File: src/rtl/byte_unstrip_if.sv
// byte_unstrip_if -- lane-side and serial-side signals of the byte unstriper.
//
//   LANE0..LANE3 : lane words arriving from the striping end
//   DK_0..DK_3   : per-lane data-valid flags; a group is sampled when DK_0=1
//   CLR          : synchronous clear of the sticky ERR / OVF flags
//   D, DK        : reassembled serial word and its valid flag
//   ERR          : sticky flag, a malformed lane group was seen
//   OVF          : sticky flag, a group was dropped because the buffer was full
//   IDLE         : buffer empty and nothing being sent
//
// master: the traffic source / observer; slave: the unstriper itself.
interface byte_unstrip_if #(
    parameter int BITS = 8
);
    logic [BITS-1:0] LANE0;
    logic [BITS-1:0] LANE1;
    logic [BITS-1:0] LANE2;
    logic [BITS-1:0] LANE3;
    logic            DK_0;
    logic            DK_1;
    logic            DK_2;
    logic            DK_3;
    logic            CLR;
    logic [BITS-1:0] D;
    logic            DK;
    logic            ERR;
    logic            OVF;
    logic            IDLE;

    modport master (
        output LANE0, LANE1, LANE2, LANE3,
        output DK_0, DK_1, DK_2, DK_3,
        output CLR,
        input  D, DK, ERR, OVF, IDLE
    );

    modport slave (
        input  LANE0, LANE1, LANE2, LANE3,
        input  DK_0, DK_1, DK_2, DK_3,
        input  CLR,
        output D, DK, ERR, OVF, IDLE
    );
endinterface

File: src/rtl/byte_unstrip.sv
// byte_unstrip -- reassembles 4-lane striped groups into a serial word stream.
//
// A lane group is sampled on any rising edge with DK_0=1; its mask
// {DK_3..DK_0} must be contiguous from lane 0 (0001/0011/0111/1111).
// Accepted groups go into a 2-entry FIFO (4 lane words + last-lane index);
// the sender emits one lane word per cycle on D/DK, head lane 0 first.
//
// Ports:
//   CLK     : single clock, rising edge
//   RESET_L : asynchronous active-low reset
//   bus     : byte_unstrip_if.slave (lanes, DK_n, CLR in; D, DK, ERR, OVF, IDLE out)
//
// Parameters: BITS = word width; LANES = lane count (only 4 is supported).
module byte_unstrip #(
    parameter int BITS  = 8,
    parameter int LANES = 4
) (
    input  logic           CLK,
    input  logic           RESET_L,
    byte_unstrip_if.slave  bus
);

    typedef enum logic {
        SEND_IDLE = 1'b0,
        SEND_BUSY = 1'b1
    } send_state_t;

    // ------------------------------------------------------------------
    // Lane input unpacking
    // ------------------------------------------------------------------
    logic [LANES*BITS-1:0] lanes_flat;
    logic [BITS-1:0]       lane_in [LANES];
    logic [LANES-1:0]      mask;

    assign lanes_flat = {bus.LANE3, bus.LANE2, bus.LANE1, bus.LANE0};
    assign mask       = {bus.DK_3, bus.DK_2, bus.DK_1, bus.DK_0};

    genvar gi;
    generate
        for (gi = 0; gi < LANES; gi++) begin : g_lane_in
            assign lane_in[gi] = lanes_flat[gi*BITS +: BITS];
        end
    endgenerate

    // ------------------------------------------------------------------
    // Group decode: only contiguous-from-lane-0 masks are legal.
    // A sample with DK_0=0 but some higher DK set is also malformed.
    // ------------------------------------------------------------------
    logic       grp_valid;
    logic       grp_err;
    logic [1:0] grp_last;

    always_comb begin
        grp_valid = 1'b0;
        grp_err   = 1'b0;
        grp_last  = 2'd0;
        if (mask[0]) begin
            case (mask)
                4'b0001: begin grp_valid = 1'b1; grp_last = 2'd0; end
                4'b0011: begin grp_valid = 1'b1; grp_last = 2'd1; end
                4'b0111: begin grp_valid = 1'b1; grp_last = 2'd2; end
                4'b1111: begin grp_valid = 1'b1; grp_last = 2'd3; end
                default: grp_err = 1'b1;
            endcase
        end else if (mask != '0) begin
            grp_err = 1'b1;
        end
    end

    // ------------------------------------------------------------------
    // 2-entry FIFO storage (no reset needed; guarded by occupancy)
    // ------------------------------------------------------------------
    logic [BITS-1:0] lane_mem [2][LANES];
    logic [1:0]      last_mem [2];

    logic            wr_ptr_reg;
    logic            rd_ptr_reg;
    logic [1:0]      occ_reg;
    send_state_t     state_reg;
    logic [1:0]      idx_reg;
    logic [BITS-1:0] d_reg;
    logic            dk_reg;
    logic            err_reg;
    logic            ovf_reg;

    logic pop;
    logic wr_en;

    // The head is popped on the edge that emits its last valid lane. A full
    // FIFO can still accept a group on that same edge.
    assign pop   = (occ_reg != 2'd0) && (idx_reg == last_mem[rd_ptr_reg]);
    assign wr_en = grp_valid && ((occ_reg != 2'd2) || pop);

    always_ff @(posedge CLK) begin
        if (wr_en) begin
            for (int i = 0; i < LANES; i++) begin
                lane_mem[wr_ptr_reg][i] <= lane_in[i];
            end
            last_mem[wr_ptr_reg] <= grp_last;
        end
    end

    // ------------------------------------------------------------------
    // Sender FSM, FIFO pointers and sticky flags
    // ------------------------------------------------------------------
    always_ff @(posedge CLK or negedge RESET_L) begin
        if (!RESET_L) begin
            state_reg  <= SEND_IDLE;
            idx_reg    <= 2'd0;
            d_reg      <= '0;
            dk_reg     <= 1'b0;
            err_reg    <= 1'b0;
            ovf_reg    <= 1'b0;
            occ_reg    <= 2'd0;
            wr_ptr_reg <= 1'b0;
            rd_ptr_reg <= 1'b0;
        end else begin
            // SEND_IDLE with a non-empty FIFO already emits lane 0 on the
            // edge it leaves idle, which gives the one-cycle latency from
            // capture to the first word. idx is always 0 while idle.
            if (occ_reg != 2'd0) begin
                d_reg  <= lane_mem[rd_ptr_reg][idx_reg];
                dk_reg <= 1'b1;
                if (pop) begin
                    rd_ptr_reg <= ~rd_ptr_reg;
                    idx_reg    <= 2'd0;
                    // Keep going without a gap if another group remains,
                    // including one written on this very edge.
                    state_reg  <= ((occ_reg == 2'd2) || wr_en) ? SEND_BUSY : SEND_IDLE;
                end else begin
                    idx_reg   <= idx_reg + 2'd1;
                    state_reg <= SEND_BUSY;
                end
            end else begin
                d_reg     <= '0;
                dk_reg    <= 1'b0;
                idx_reg   <= 2'd0;
                state_reg <= SEND_IDLE;
            end

            if (wr_en) begin
                wr_ptr_reg <= ~wr_ptr_reg;
            end

            case ({wr_en, pop})
                2'b10:   occ_reg <= occ_reg + 2'd1;
                2'b01:   occ_reg <= occ_reg - 2'd1;
                default: occ_reg <= occ_reg;
            endcase

            // CLR wins over a same-edge set.
            if (bus.CLR) begin
                err_reg <= 1'b0;
                ovf_reg <= 1'b0;
            end else begin
                if (grp_err) begin
                    err_reg <= 1'b1;
                end
                if (grp_valid && !wr_en) begin
                    ovf_reg <= 1'b1;
                end
            end
        end
    end

    assign bus.D    = d_reg;
    assign bus.DK   = dk_reg;
    assign bus.ERR  = err_reg;
    assign bus.OVF  = ovf_reg;
    assign bus.IDLE = (state_reg == SEND_IDLE) && (occ_reg == 2'd0);

endmodule

File: src/flat_wrapper.sv
// flat-port wrapper written by rule: the top's interface ports become plain ports
module byte_unstrip_flat 
#(
    parameter int BITS  = 8,
    parameter int LANES = 4
)
  (CLK, RESET_L, bus_LANE0, bus_LANE1, bus_LANE2, bus_LANE3, bus_DK_0, bus_DK_1, bus_DK_2, bus_DK_3, bus_CLR, bus_D, bus_DK, bus_ERR, bus_OVF, bus_IDLE);
  byte_unstrip_if #(.BITS(BITS)) bus_i ();
  input  logic CLK;
  input  logic RESET_L;
  input wire logic [$bits(bus_i.LANE0)-1:0] bus_LANE0;
  input wire logic [$bits(bus_i.LANE1)-1:0] bus_LANE1;
  input wire logic [$bits(bus_i.LANE2)-1:0] bus_LANE2;
  input wire logic [$bits(bus_i.LANE3)-1:0] bus_LANE3;
  input wire logic [$bits(bus_i.DK_0)-1:0] bus_DK_0;
  input wire logic [$bits(bus_i.DK_1)-1:0] bus_DK_1;
  input wire logic [$bits(bus_i.DK_2)-1:0] bus_DK_2;
  input wire logic [$bits(bus_i.DK_3)-1:0] bus_DK_3;
  input wire logic [$bits(bus_i.CLR)-1:0] bus_CLR;
  output wire logic [$bits(bus_i.D)-1:0] bus_D;
  output wire logic [$bits(bus_i.DK)-1:0] bus_DK;
  output wire logic [$bits(bus_i.ERR)-1:0] bus_ERR;
  output wire logic [$bits(bus_i.OVF)-1:0] bus_OVF;
  output wire logic [$bits(bus_i.IDLE)-1:0] bus_IDLE;
  assign bus_i.LANE0 = bus_LANE0;
  assign bus_i.LANE1 = bus_LANE1;
  assign bus_i.LANE2 = bus_LANE2;
  assign bus_i.LANE3 = bus_LANE3;
  assign bus_i.DK_0 = bus_DK_0;
  assign bus_i.DK_1 = bus_DK_1;
  assign bus_i.DK_2 = bus_DK_2;
  assign bus_i.DK_3 = bus_DK_3;
  assign bus_i.CLR = bus_CLR;
  assign bus_D = bus_i.D;
  assign bus_DK = bus_i.DK;
  assign bus_ERR = bus_i.ERR;
  assign bus_OVF = bus_i.OVF;
  assign bus_IDLE = bus_i.IDLE;
  byte_unstrip #(.BITS(BITS), .LANES(LANES)) u_core (.CLK(CLK), .RESET_L(RESET_L), .bus(bus_i));
endmodule
File: config.mk
export PLATFORM = ihp-sg13g2
export DESIGN_NAME = byte_unstrip_flat
export DESIGN_NICKNAME = d
export VERILOG_FILES = /design/src/rtl/byte_unstrip_if.sv /design/src/rtl/byte_unstrip.sv /design/src/flat_wrapper.sv
export SDC_FILE = /design/constraint.sdc
export NUM_CORES = 1
export LEC_CHECK = 0
export ABC_AREA = 1
export BUFFER_PORTS_ARGS = -buffer_cell sg13g2_buf_2
export CAP_MARGIN = 20
export CORE_UTILIZATION = 45
export DETAILED_ROUTE_END_ITERATION = 8
export GPL_TIMING_DRIVEN = 0
export PLACE_DENSITY_LB_ADDON = 0.12
export SETUP_SLACK_MARGIN = 0.5
export SYNTH_ARGS = -nofsm -noshare
export SYNTH_HDL_FRONTEND = slang
export SYNTH_SLANG_ARGS = --single-unit
File: constraint.sdc
create_clock -name CLK -period 1.3 [get_ports CLK]
set_clock_uncertainty 0.05 [all_clocks]
set_input_delay 0.13 -clock CLK [delete_from_list [all_inputs] [get_ports CLK]]
set_output_delay 0.13 -clock CLK [all_outputs]
set_load 0.1 [all_outputs]
==> results of run 1 <==
-- cells by family after synthesis --
family	Yosys count
XOR/XNOR	4
AND/OR/NAND/NOR	116
flip-flops	86
other	1
AO/OA/AOI/OAI	153
buffers and inverters	105
-- synth_stat cells (all sizes together) --
master | n | area (µm²)
buf | 25 | 319
a221oi | 1 | 14.5
nor3 | 2 | 18.1
o21ai | 98 | 889
nand4 | 1 | 10.9
inv | 80 | 439
a21o | 1 | 12.7
xor2 | 1 | 14.5
nor2 | 9 | 68.9
tiehi | 1 | 7.26
nand2b | 2 | 18.1
a21oi | 53 | 481
xnor2 | 3 | 43.5
nand3 | 9 | 81.6
nand2 | 84 | 624
or2 | 8 | 72.6
nor2b | 1 | 9.07
dfrbpq | 86 | 4210
-- metal layers --
layer	vias up	global-route usage [%]	share of wire, %
Metal4	2	1.56	11
Metal3	261	14.3	37
Metal5	-	0	0.0047
Metal1	2012	-	-
Metal2	1945	25.1	52
-- power by group --
group	switching, mW	internal, mW
logic	2.65	2.59
registers	0.404	5.29
clock network	0.749	0.953
total	3.81	8.84
-- metrics by stage --
| stage | std cells | setup slack [ns] |
|---|---|---|
| after global placement | 582 | -0.0841 |
| final | 731 | -0.361 |
| after CTS | 713 | -0.0845 |
| after detailed placement | 611 | -0.835 |
| after floorplan | 532 | 0.137 |
| after global routing | 731 | -0.446 |
-- worst max-delay path, delay by kind of cell (launching register included) --
kind	cells	cell delay [ns]
buffers and inverters	9	0.62
DFF	1	0.22
and+or+nand+nor	9	0.65
-- area by class of cell --
type / count / area [µm²]
timing repair buffer: 172 / 3070
inverter: 80 / 455
clock inverter: 10 / 54.4
tie: 68 / 494
clock buffer: 17 / 392
sequential: 86 / 4230
buffer: 25 / 740
multi-input combinational: 273 / 2580
fill: 603 / 3850
-- worst max path at each step --
| stage | startpoint | endpoint | slack, ns | cells after the start |
|---|---|---|---|---|
| global placement | u_core.rd_ptr_reg$_DFFE_PN0P_ | u_core.lane_mem[1][7]$_DFFE_PP_ | -0.08 | 13 |
| floorplan | u_core.rd_ptr_reg$_DFFE_PN0P_ | u_core.lane_mem[1][19]$_DFFE_PP_ | 0.14 | 13 |
| finish | u_core.rd_ptr_reg$_DFFE_PN0P_ | u_core.occ_reg[0]$_DFFE_PN0P_ | -0.36 | 18 |
| CTS | u_core.rd_ptr_reg$_DFFE_PN0P_ | u_core.lane_mem[1][6]$_DFFE_PP_ | -0.08 | 16 |
| global route | u_core.rd_ptr_reg$_DFFE_PN0P_ | u_core.occ_reg[0]$_DFFE_PN0P_ | -0.45 | 18 |
| detailed placement | u_core.rd_ptr_reg$_DFFE_PN0P_ | u_core.lane_mem[0][15]$_DFFE_PP_ | -0.83 | 15 |
-- repair_timing --
item                                    in CTS  in global routing
gates resized for setup                    143                 90
setup buffers                               41                 18
hold buffers                                34                  0
hold endpoints to repair                    68                  0
endpoints found under the setup margin      96                 96
pin swaps                                   12                 20
==> out/metrics.cfg, run 1 <==
[outcome]
outcome = finished, violations left
violations = fanout limit, setup timing

[yosys]
syn_inst = 465
synth_cell_types = 24
synth-seq-cells = 86
yosys.area_share.simple_pct = 12.3
synth_comb_area_leader = compound AO/OA/AOI/OAI gates
syn_area_um2 = 7340
muxShareOfSynthArea_pct = 0
synth_xor_area_share_pct = 0.791
ys.warnings.count = 1
yosysSeqAreaShare_pct = 57.4
synth_compound_area_share_pct = 19.0
synth_area_per_cell_um2 = 15.8

[setup_path]
timing.rr.end = u_core.occ_reg[0]$_DFFE_PN0P_
r2r_cells = 18
slowest_stage = dfrbpq_2
worstPathMaxFanout = 2
path_cells = inv_4 -> buf_8 -> nand2_2 -> nand3_1 -> nand2_2 -> nand2_2 -> nand2_2 -> buf_1 -> buf_1 -> buf_1 -> buf_1 -> buf_1 -> buf_2 -> buf_8 -> nand3_1 -> nand2_1 -> nand2_1 -> nand2_1
arrival_ns = 1.83
cp-end-kind = flop
start_kind = flop
cpPeakStageDelay_ns = 0.22
worstSetupPathType = flop to flop
reg2reg_from = u_core.rd_ptr_reg$_DFFE_PN0P_
crit_top_cell = buf_1
r2r_slack_ns = -0.36
required_ns = 1.47

[detailed_routing]
vias_per_cell = 5.77
wl_per_cell_um = 29.2
metal2_length_um = 11100
dr.pass1.iters = 4
ant_nets = 0
drcViolationCount = 0
via_count = 4220
wl_um = 21400
route.metal4.wl_um = 2330
drtIter0Drc = 328
wl_metal3_um = 7960

[clock_tree]
cts_tree = done
cts_sinks = 86
clk_latency_ns = 0.34
cts-root-buf = buf_4
cts-buffers-inserted = 17
cts_buffer_depth = 2
cts_max_level = 4
cts.clk_slew.worst_paths_ns = 0.04

[sta]
drv_fanout = 1
setup_ws_ns = -0.361
finalHoldViolCount = 0
period_needed_ns = 1.66
hold-worst-slack_ns = 0.0648
setup_violations = 71
setup_tns_ns = -10.29
min_period_over_period_pct = 128
rsz0062_at_grt = yes
worstMarginPinSlew_ns = 0.322
relSlewSlack_pct = 87.1
slew_violations = 0
fmax_ghz = 0.602

[final_layout]
fin_util_pct = 75.7
largest_register_ffs = 64
drive_above_1_share_pct = 30.6
diodes = 0
regMostFlops = u_core.lane_mem
finalNetCount = 762
stdcell_area_um2 = 12000
layout_common_cells = 98 x o21ai_1, 87 x inv_1, 77 x dfrbpq_1
area_delta_synth_final_pct = 63.7
final_common_cell = o21ai_1

[floorplan]
dieArea_um2 = 26500
coreArea_um2 = 15900
io_pins = 51
die_x_um = 163
rows = 33
tap-cell-count = 0
initial_core_util_pct = 46.2
die_h_um = 163

[global_route]
grt_use_total_pct = 9.87
grt_pass1_vias = 4026
gr-total-overflow = 0
grt_first_pass_wirelength_um = 28300
grt_max_degree = 17
grt_antenna_before_repair = 0

[worst_hold_path]
hp-start = bus_DK_0
min_to = u_core.last_mem[0][0]$_DFFE_PP_
min_path_type = primary input to flop
min_delay_path_depth = 5

[placement]
portBuffers = 50
place.gp.congestion = 0.479
placed_area_um2 = 8710
dp_hpwl_um = 12300

[pwr]
powerDensity_nw_per_um2 = 1050
peakVddDrop_mv = 21.9
power_mw = 12.6
p_leak_nw = 387

[flow_run]
cap_violations = 0

No activity file was read; power rests on OpenSTA's default activity.
==> run 2: changes to the inputs <==
Settings changed: CORE_UTILIZATION 45 to 55, TNS_END_PERCENT set to 1.
==> run 2 against run 1 <==
Total power fell by 5.1%. Final area is 8.8% lower. Worst hold slack worse by 0.022 ns. Largest cell class unchanged. Cell count decreased by 4.0%. Die area fell by 14%. The run still ends with fanout limit, setup timing unresolved. Critical endpoint unchanged.
==> out/metrics.cfg, run 2 (synthesized netlist as in run 1, its figures left out) <==
[sta]
relSlewSlack_pct = 88.6  ; +1.4 points
fmax_ghz = 0.621  ; +3.2%
period_needed_ns = 1.61  ; -0.0516 ns
min_period_over_period_pct = 124  ; -4.0 points
finalHoldViolCount = 0  ; unchanged
worstMarginPinSlew_ns = 0.286  ; -0.0361 ns
hold-worst-slack_ns = 0.0424  ; -0.0224 ns
setup_violations = 75  ; +5.6%
drv_fanout = 1  ; unchanged
setup_ws_ns = -0.310  ; +0.0516 ns
rsz0062_at_grt = yes
slew_violations = 0  ; unchanged

[final_layout]
multiInputGateArea_um2 = 2470  ; -4.2%
drive_above_1_share_pct = 24.2  ; -6.4 points
regArea_um2 = 4230  ; unchanged
final_common_cell = o21ai_1
n_fill_cell = 419  ; -31%
stdcell_area_um2 = 11000  ; -8.8%
fin_util_pct = 83.9  ; +8.2 points
regMostFlops = u_core.lane_mem
diodes = 0  ; unchanged
layout_common_cells = 98 x o21ai_1, 87 x inv_1, 77 x dfrbpq_1
area_delta_synth_final_pct = 49.3
finalNetCount = 728  ; -4.5%
largest_register_ffs = 64  ; unchanged

[global_route]
gr-total-overflow = 0  ; unchanged
grt_max_degree = 17  ; unchanged
grt_pass1_vias = 4078  ; +1.3%
grt_first_pass_wirelength_um = 28700  ; +1.5%
grt_use_total_pct = 11.7  ; +1.8 points
grt_antenna_before_repair = 0  ; unchanged

[floorplan]
initial_core_util_pct = 56.2  ; +9.9 points
io_pins = 51  ; unchanged
die_x_um = 151  ; -7.5%
die_h_um = 151  ; -7.5%
dieArea_um2 = 22700  ; -14%
rows = 30  ; -9.1%
coreArea_um2 = 13100  ; -18%
tap-cell-count = 0  ; unchanged

[placement]
portBuffers = 50  ; unchanged
placed_area_um2 = 8520  ; -2.1%
place.gp.congestion = 0.490  ; +2.4%
dp_hpwl_um = 12300  ; -0.21%

[detailed_routing]
vias_per_cell = 5.96  ; +3.3%
drcViolationCount = 0  ; unchanged
ant_nets = 0  ; unchanged
wl_per_cell_um = 28.7  ; -2.0%
drtIter0Drc = 404  ; +23%
dr.pass1.iters = 8  ; +4
via_count = 4186  ; -0.81%
wl_um = 20100  ; -5.8%

[clock_tree]
cts_sinks = 86  ; unchanged
cts-buffers-inserted = 17  ; unchanged
cts_buffer_depth = 2  ; unchanged
clk_latency_ns = 0.34  ; about the same
cts_max_level = 4  ; unchanged
cts.clk_slew.worst_paths_ns = 0.04  ; about the same
cts-root-buf = buf_4
cts_tree = done

[outcome]
violations = fanout limit, setup timing
outcome = finished, violations left

[pwr]
peakVddDrop_mv = 15.4  ; -30%
powerDensity_nw_per_um2 = 1090  ; +4.0%
p_leak_nw = 256  ; -34%

[setup_path]
worstPathMaxFanout = 2  ; unchanged
cp-end-kind = flop
worstSetupPathType = flop to flop
arrival_ns = 1.78  ; -0.05 ns
start_kind = flop
required_ns = 1.48  ; about the same

[flow_run]
cap_violations = 0  ; unchanged

[worst_hold_path]
min_path_type = primary input to flop

==> run 2: power by group <==
| part | switching [mW] | internal (mW) |
|---|---|---|
| Clock | 0.726 | 0.995 |
| Sequential | 0.425 | 5.29 |
| Combinational | 2.48 | 2.08 |
==> run 2: stage by stage <==
step / total power [mW] / worst slack (ns) / TNS (ns) / std cells
6_report: 12.0 / -0.310 / -11.18 / 702
2_1_floorplan: 7.68 / 0.136 / 0 / 532
3_5_place_dp: 8.61 / -0.710 / -33.70 / 611
5_1_grt: 12.5 / -0.352 / -14.79 / 702
4_1_cts: 11.2 / -0.0908 / -3.12 / 701
3_3_place_gp: 8.36 / -0.0630 / -2.17 / 582
==> run 2: final cells by class <==
class                      count  share of cell area, %
multi-input combinational    273                   22.6
sequential                    86                   38.6
clock inverter                10                  0.497
inverter                      80                   4.09
buffer                        25                   4.36
clock buffer                  22                   3.91
timing repair buffer         138                   21.5
tie                           68                   4.50
==> run 2: timing repair <==
action,4_1_cts,5_1_grt
hold buffers,34,0
endpoints found under the setup margin,104,96
pin swaps,9,11
setup buffers,24,1
endpoints found under the hold margin,68,0
gates resized for setup,116,54
==> run 2: routing by layer <==
metal	wire, µm	share of wire (%)	global-route usage (%)	vias to the layer above
Metal1	-	-	-	1950
Metal4	2190	11	1.39	2
Metal2	9940	49	30.3	1917
Metal3	7980	40	16.9	317
Metal5	13	0.065	0	-
==> run 2: final timing paths <==
path,from,to,slack (ns),cells past startpoint
max in group asynchronous,RESET_L,u_core.bus.D[3]$_DFF_PN0_,0.59,4
max,u_core.rd_ptr_reg$_DFFE_PN0P_,u_core.occ_reg[0]$_DFFE_PN0P_,-0.31,19
min reg2reg,u_core.lane_mem[0][25]$_DFFE_PP_,u_core.lane_mem[0][25]$_DFFE_PP_,0.25,2
min in group asynchronous,RESET_L,u_core.wr_ptr_reg$_DFFE_PN0P_,0.10,2
max reg2reg,u_core.rd_ptr_reg$_DFFE_PN0P_,u_core.occ_reg[0]$_DFFE_PN0P_,-0.31,19
min,bus_DK_1,u_core.last_mem[1][0]$_DFFE_PP_,0.04,5
==> run 2: critical path, cell delays in order, from the launching register on <==
cell and delay, ns:
dfrbpq_2 0.21, inv_4 0.04, buf_8 0.07, nand2_2 0.07, nand2_2 0.07, nand2_2 0.06, nand2_2 0.05, nand2_2 0.07
nand2_2 0.05, buf_1 0.07, buf_1 0.06, buf_1 0.07, buf_1 0.07, buf_1 0.07, buf_2 0.07, buf_2 0.06
nand3_1 0.10, buf_1 0.10, nand3_1 0.04, nand2_1 0.06
==> run 3: changes to the inputs <==
Settings changed: CORE_UTILIZATION 55 to 29.
==> run 3 against run 2 <==
The run still ends with fanout limit, setup timing unresolved. Largest power group unchanged. Worst hold slack got worse by 0.021 ns. Highest routed layer is now Metal4. Combinational power fell by 11%. Sequential share of layout area fell by 0.98 points. Final area rose by 2.6%. Clock-buffer cell count did not move. Worst setup slack improved by 0.18 ns. First-iteration DRC count fell by 65%. Register-to-register slack improved by 0.18 ns. Cell count fell by 0.57%. Routed wire length fell by 8.5%. Total power rose by 4.5%.
==> out/metrics.cfg, run 3 (synthesized netlist as in run 1, its figures left out) <==
[worst_hold_path]
min_path_type = primary input to flop

[pwr]
seq_power_share_pct = 45.2  ; -2.5 points
p_clk_share_pct = 22.3  ; +8.0 points
p_sw_share_pct = 27.4  ; -2.8 points
p_leak_nw = 928  ; +260%
power_mw = 12.5  ; +4.5%
peakVddDrop_mv = 6.70  ; -56%
p_comb_share_pct = 32.5  ; -5.5 points
p_sw_mw = 3.44  ; -5.2%
powerDensity_nw_per_um2 = 1110  ; +1.9%
p_int_mw = 9.09  ; +8.7%

[floorplan]
die_x_um = 194  ; +29%
coreArea_um2 = 24500  ; +88%
io_pins = 51  ; unchanged
dieArea_um2 = 37700  ; +66%
tap-cell-count = 0  ; unchanged
rows = 41  ; +37%
die_h_um = 194  ; +29%
initial_core_util_pct = 29.9  ; -26 points

[clock_tree]
cts-root-buf = buf_8
cts_buffer_depth = 2  ; unchanged
cts_tree = done
cts_max_level = 4  ; unchanged
cts-buffers-inserted = 17  ; unchanged
cts_sinks = 86  ; unchanged
clk_latency_ns = 0.30  ; -0.04 ns
cts.clk_slew.worst_paths_ns = 0.03  ; about the same

[detailed_routing]
ant_nets = 0  ; unchanged
vias_per_cell = 5.06  ; -15%
wl_um = 18400  ; -8.5%
route.metal4.wl_um = 326  ; -85%
wl_metal3_um = 8170  ; +2.3%
dr.pass1.iters = 4  ; -4
drcViolationCount = 0  ; unchanged
via_count = 3531  ; -16%
wl_per_cell_um = 26.4  ; -8.0%
metal2_length_um = 9920  ; -0.19%
drtIter0Drc = 141  ; -65%

[final_layout]
diodes = 0  ; unchanged
drive_above_1_share_pct = 22.8  ; -1.4 points
layout_common_cells = 98 x o21ai_1, 87 x inv_1, 77 x dfrbpq_1
finalNetCount = 724  ; -0.55%
area_delta_synth_final_pct = 53.2
largest_register_ffs = 64  ; unchanged
layout.cells.non_filler = 698  ; -0.57%
regMostFlops = u_core.lane_mem
final_common_cell = o21ai_1

[sta]
fmax_ghz = 0.699  ; +13%
setup_tns_ns = -3.88  ; +7.30 ns
finalHoldViolCount = 0  ; unchanged
setup_ws_ns = -0.130  ; +0.179 ns
slew_violations = 0  ; unchanged
relSlewSlack_pct = 90.3  ; +1.7 points
hold-worst-slack_ns = 0.0214  ; -0.0210 ns
period_needed_ns = 1.43  ; -0.179 ns
rsz0062_at_grt = yes
min_period_over_period_pct = 110  ; -14 points
drv_fanout = 1  ; unchanged
setup_violations = 60  ; -20%
worstMarginPinSlew_ns = 0.243  ; -0.0438 ns

[placement]
portBuffers = 50  ; unchanged
place.gp.congestion = 0.471  ; -4.0%
dp_cells = 611  ; unchanged
dp_hpwl_um = 13500  ; +9.8%

[flow_run]
cap_violations = 0  ; unchanged

[setup_path]
cp-end-kind = flop
worstSetupPathType = flop to flop
arrival_ns = 1.56  ; -0.22 ns
required_ns = 1.43  ; -0.05 ns
start_kind = flop
worstPathMaxFanout = 2  ; unchanged

[global_route]
grt_pass1_vias = 3763  ; -7.7%
grt_use_total_pct = 6.86  ; -4.9 points
grt_antenna_before_repair = 0  ; unchanged
grt_max_degree = 17  ; unchanged
gr-total-overflow = 0  ; unchanged
grt_first_pass_wirelength_um = 27400  ; -4.5%

[outcome]
violations = fanout limit, setup timing
outcome = finished, violations left

-- run 3: repair_timing --
| action | 4_1_cts | 5_1_grt |
|---|---|---|
| pin swaps | 10 | 11 |
| gates cloned | 0 | 0 |
| hold buffers | 33 | 0 |
| setup buffers | 22 | 0 |
| endpoints found under the setup margin | 104 | 96 |
| hold endpoints to repair | 66 | 0 |
| gates resized for setup | 130 | 30 |
-- run 3: layout make-up --
type,count,area [µm²]
fillers,1488,13300
multi-input cells,273,2440
inverters,80,448
tie cells,68,494
clock buffers,22,786
plain buffers,25,481
repair buffers,134,2310
clock inverters,10,54.4
flip-flops and latches,86,4230
-- run 3: stage by stage --
step | area (µm²) | util (%) | setup WS [ns]
floorplan | 7860 | - | 0.136
global placement | 8310 | 33.9 | -0.121
detailed placement | 8520 | 34.7 | -0.794
CTS | 11000 | 44.8 | -0.0897
global route | 11200 | 45.8 | -0.257
finish | 11200 | 45.8 | -0.130
-- run 3: metal layers --
layer | up-vias | GRT usage (%) | share of wire (%)
Metal4 | 0 | 0 | 1.8
Metal3 | 55 | 11.2 | 44
Metal1 | 1944 | - | -
Metal5 | - | 0 | 0
Metal2 | 1532 | 16.8 | 54
-- run 3: final timing paths --
kind | start | to | slack, ns | cells after the start
setup / recovery | u_core.rd_ptr_reg$_DFFE_PN0P_ | u_core.occ_reg[0]$_DFFE_PN0P_ | -0.13 | 18
hold / removal | bus_DK_1 | u_core.last_mem[1][1]$_DFFE_PP_ | 0.02 | 3
setup reg to reg | u_core.rd_ptr_reg$_DFFE_PN0P_ | u_core.occ_reg[0]$_DFFE_PN0P_ | -0.13 | 18
hold reg to reg | u_core.lane_mem[0][22]$_DFFE_PP_ | u_core.lane_mem[0][22]$_DFFE_PP_ | 0.25 | 2
max in group asynchronous | RESET_L | u_core.idx_reg[0]$_DFF_PN0_ | 0.60 | 4
min in group asynchronous | RESET_L | u_core.bus.D[0]$_DFF_PN0_ | 0.21 | 2
-- run 3: worst max-delay path, stage by stage, from the launching register on --
cell and delay, ns:
dfrbpq_2 0.20, inv_4 0.03, buf_8 0.07, nand2_2 0.04, nand3_1 0.08, nand2_2 0.06, nand2_2 0.06, nand2_2 0.04
buf_1 0.07, buf_1 0.06, buf_1 0.06, buf_1 0.07, buf_1 0.07, buf_1 0.06, buf_1 0.06, nand3_1 0.09
nand2_1 0.06, nand2_1 0.05, nand2_1 0.03
-- run 3: power groups by stage --
stage / clock [mW] / combinational (mW) / sequential (mW)
after floorplan: 0 / 1.77 / 5.90
after global placement: 0 / 2.88 / 5.62
after detailed placement: 0 / 3.03 / 5.63
after CTS: 2.85 / 3.91 / 5.64
after global routing: 2.96 / 4.46 / 5.75
final: 2.80 / 4.07 / 5.67
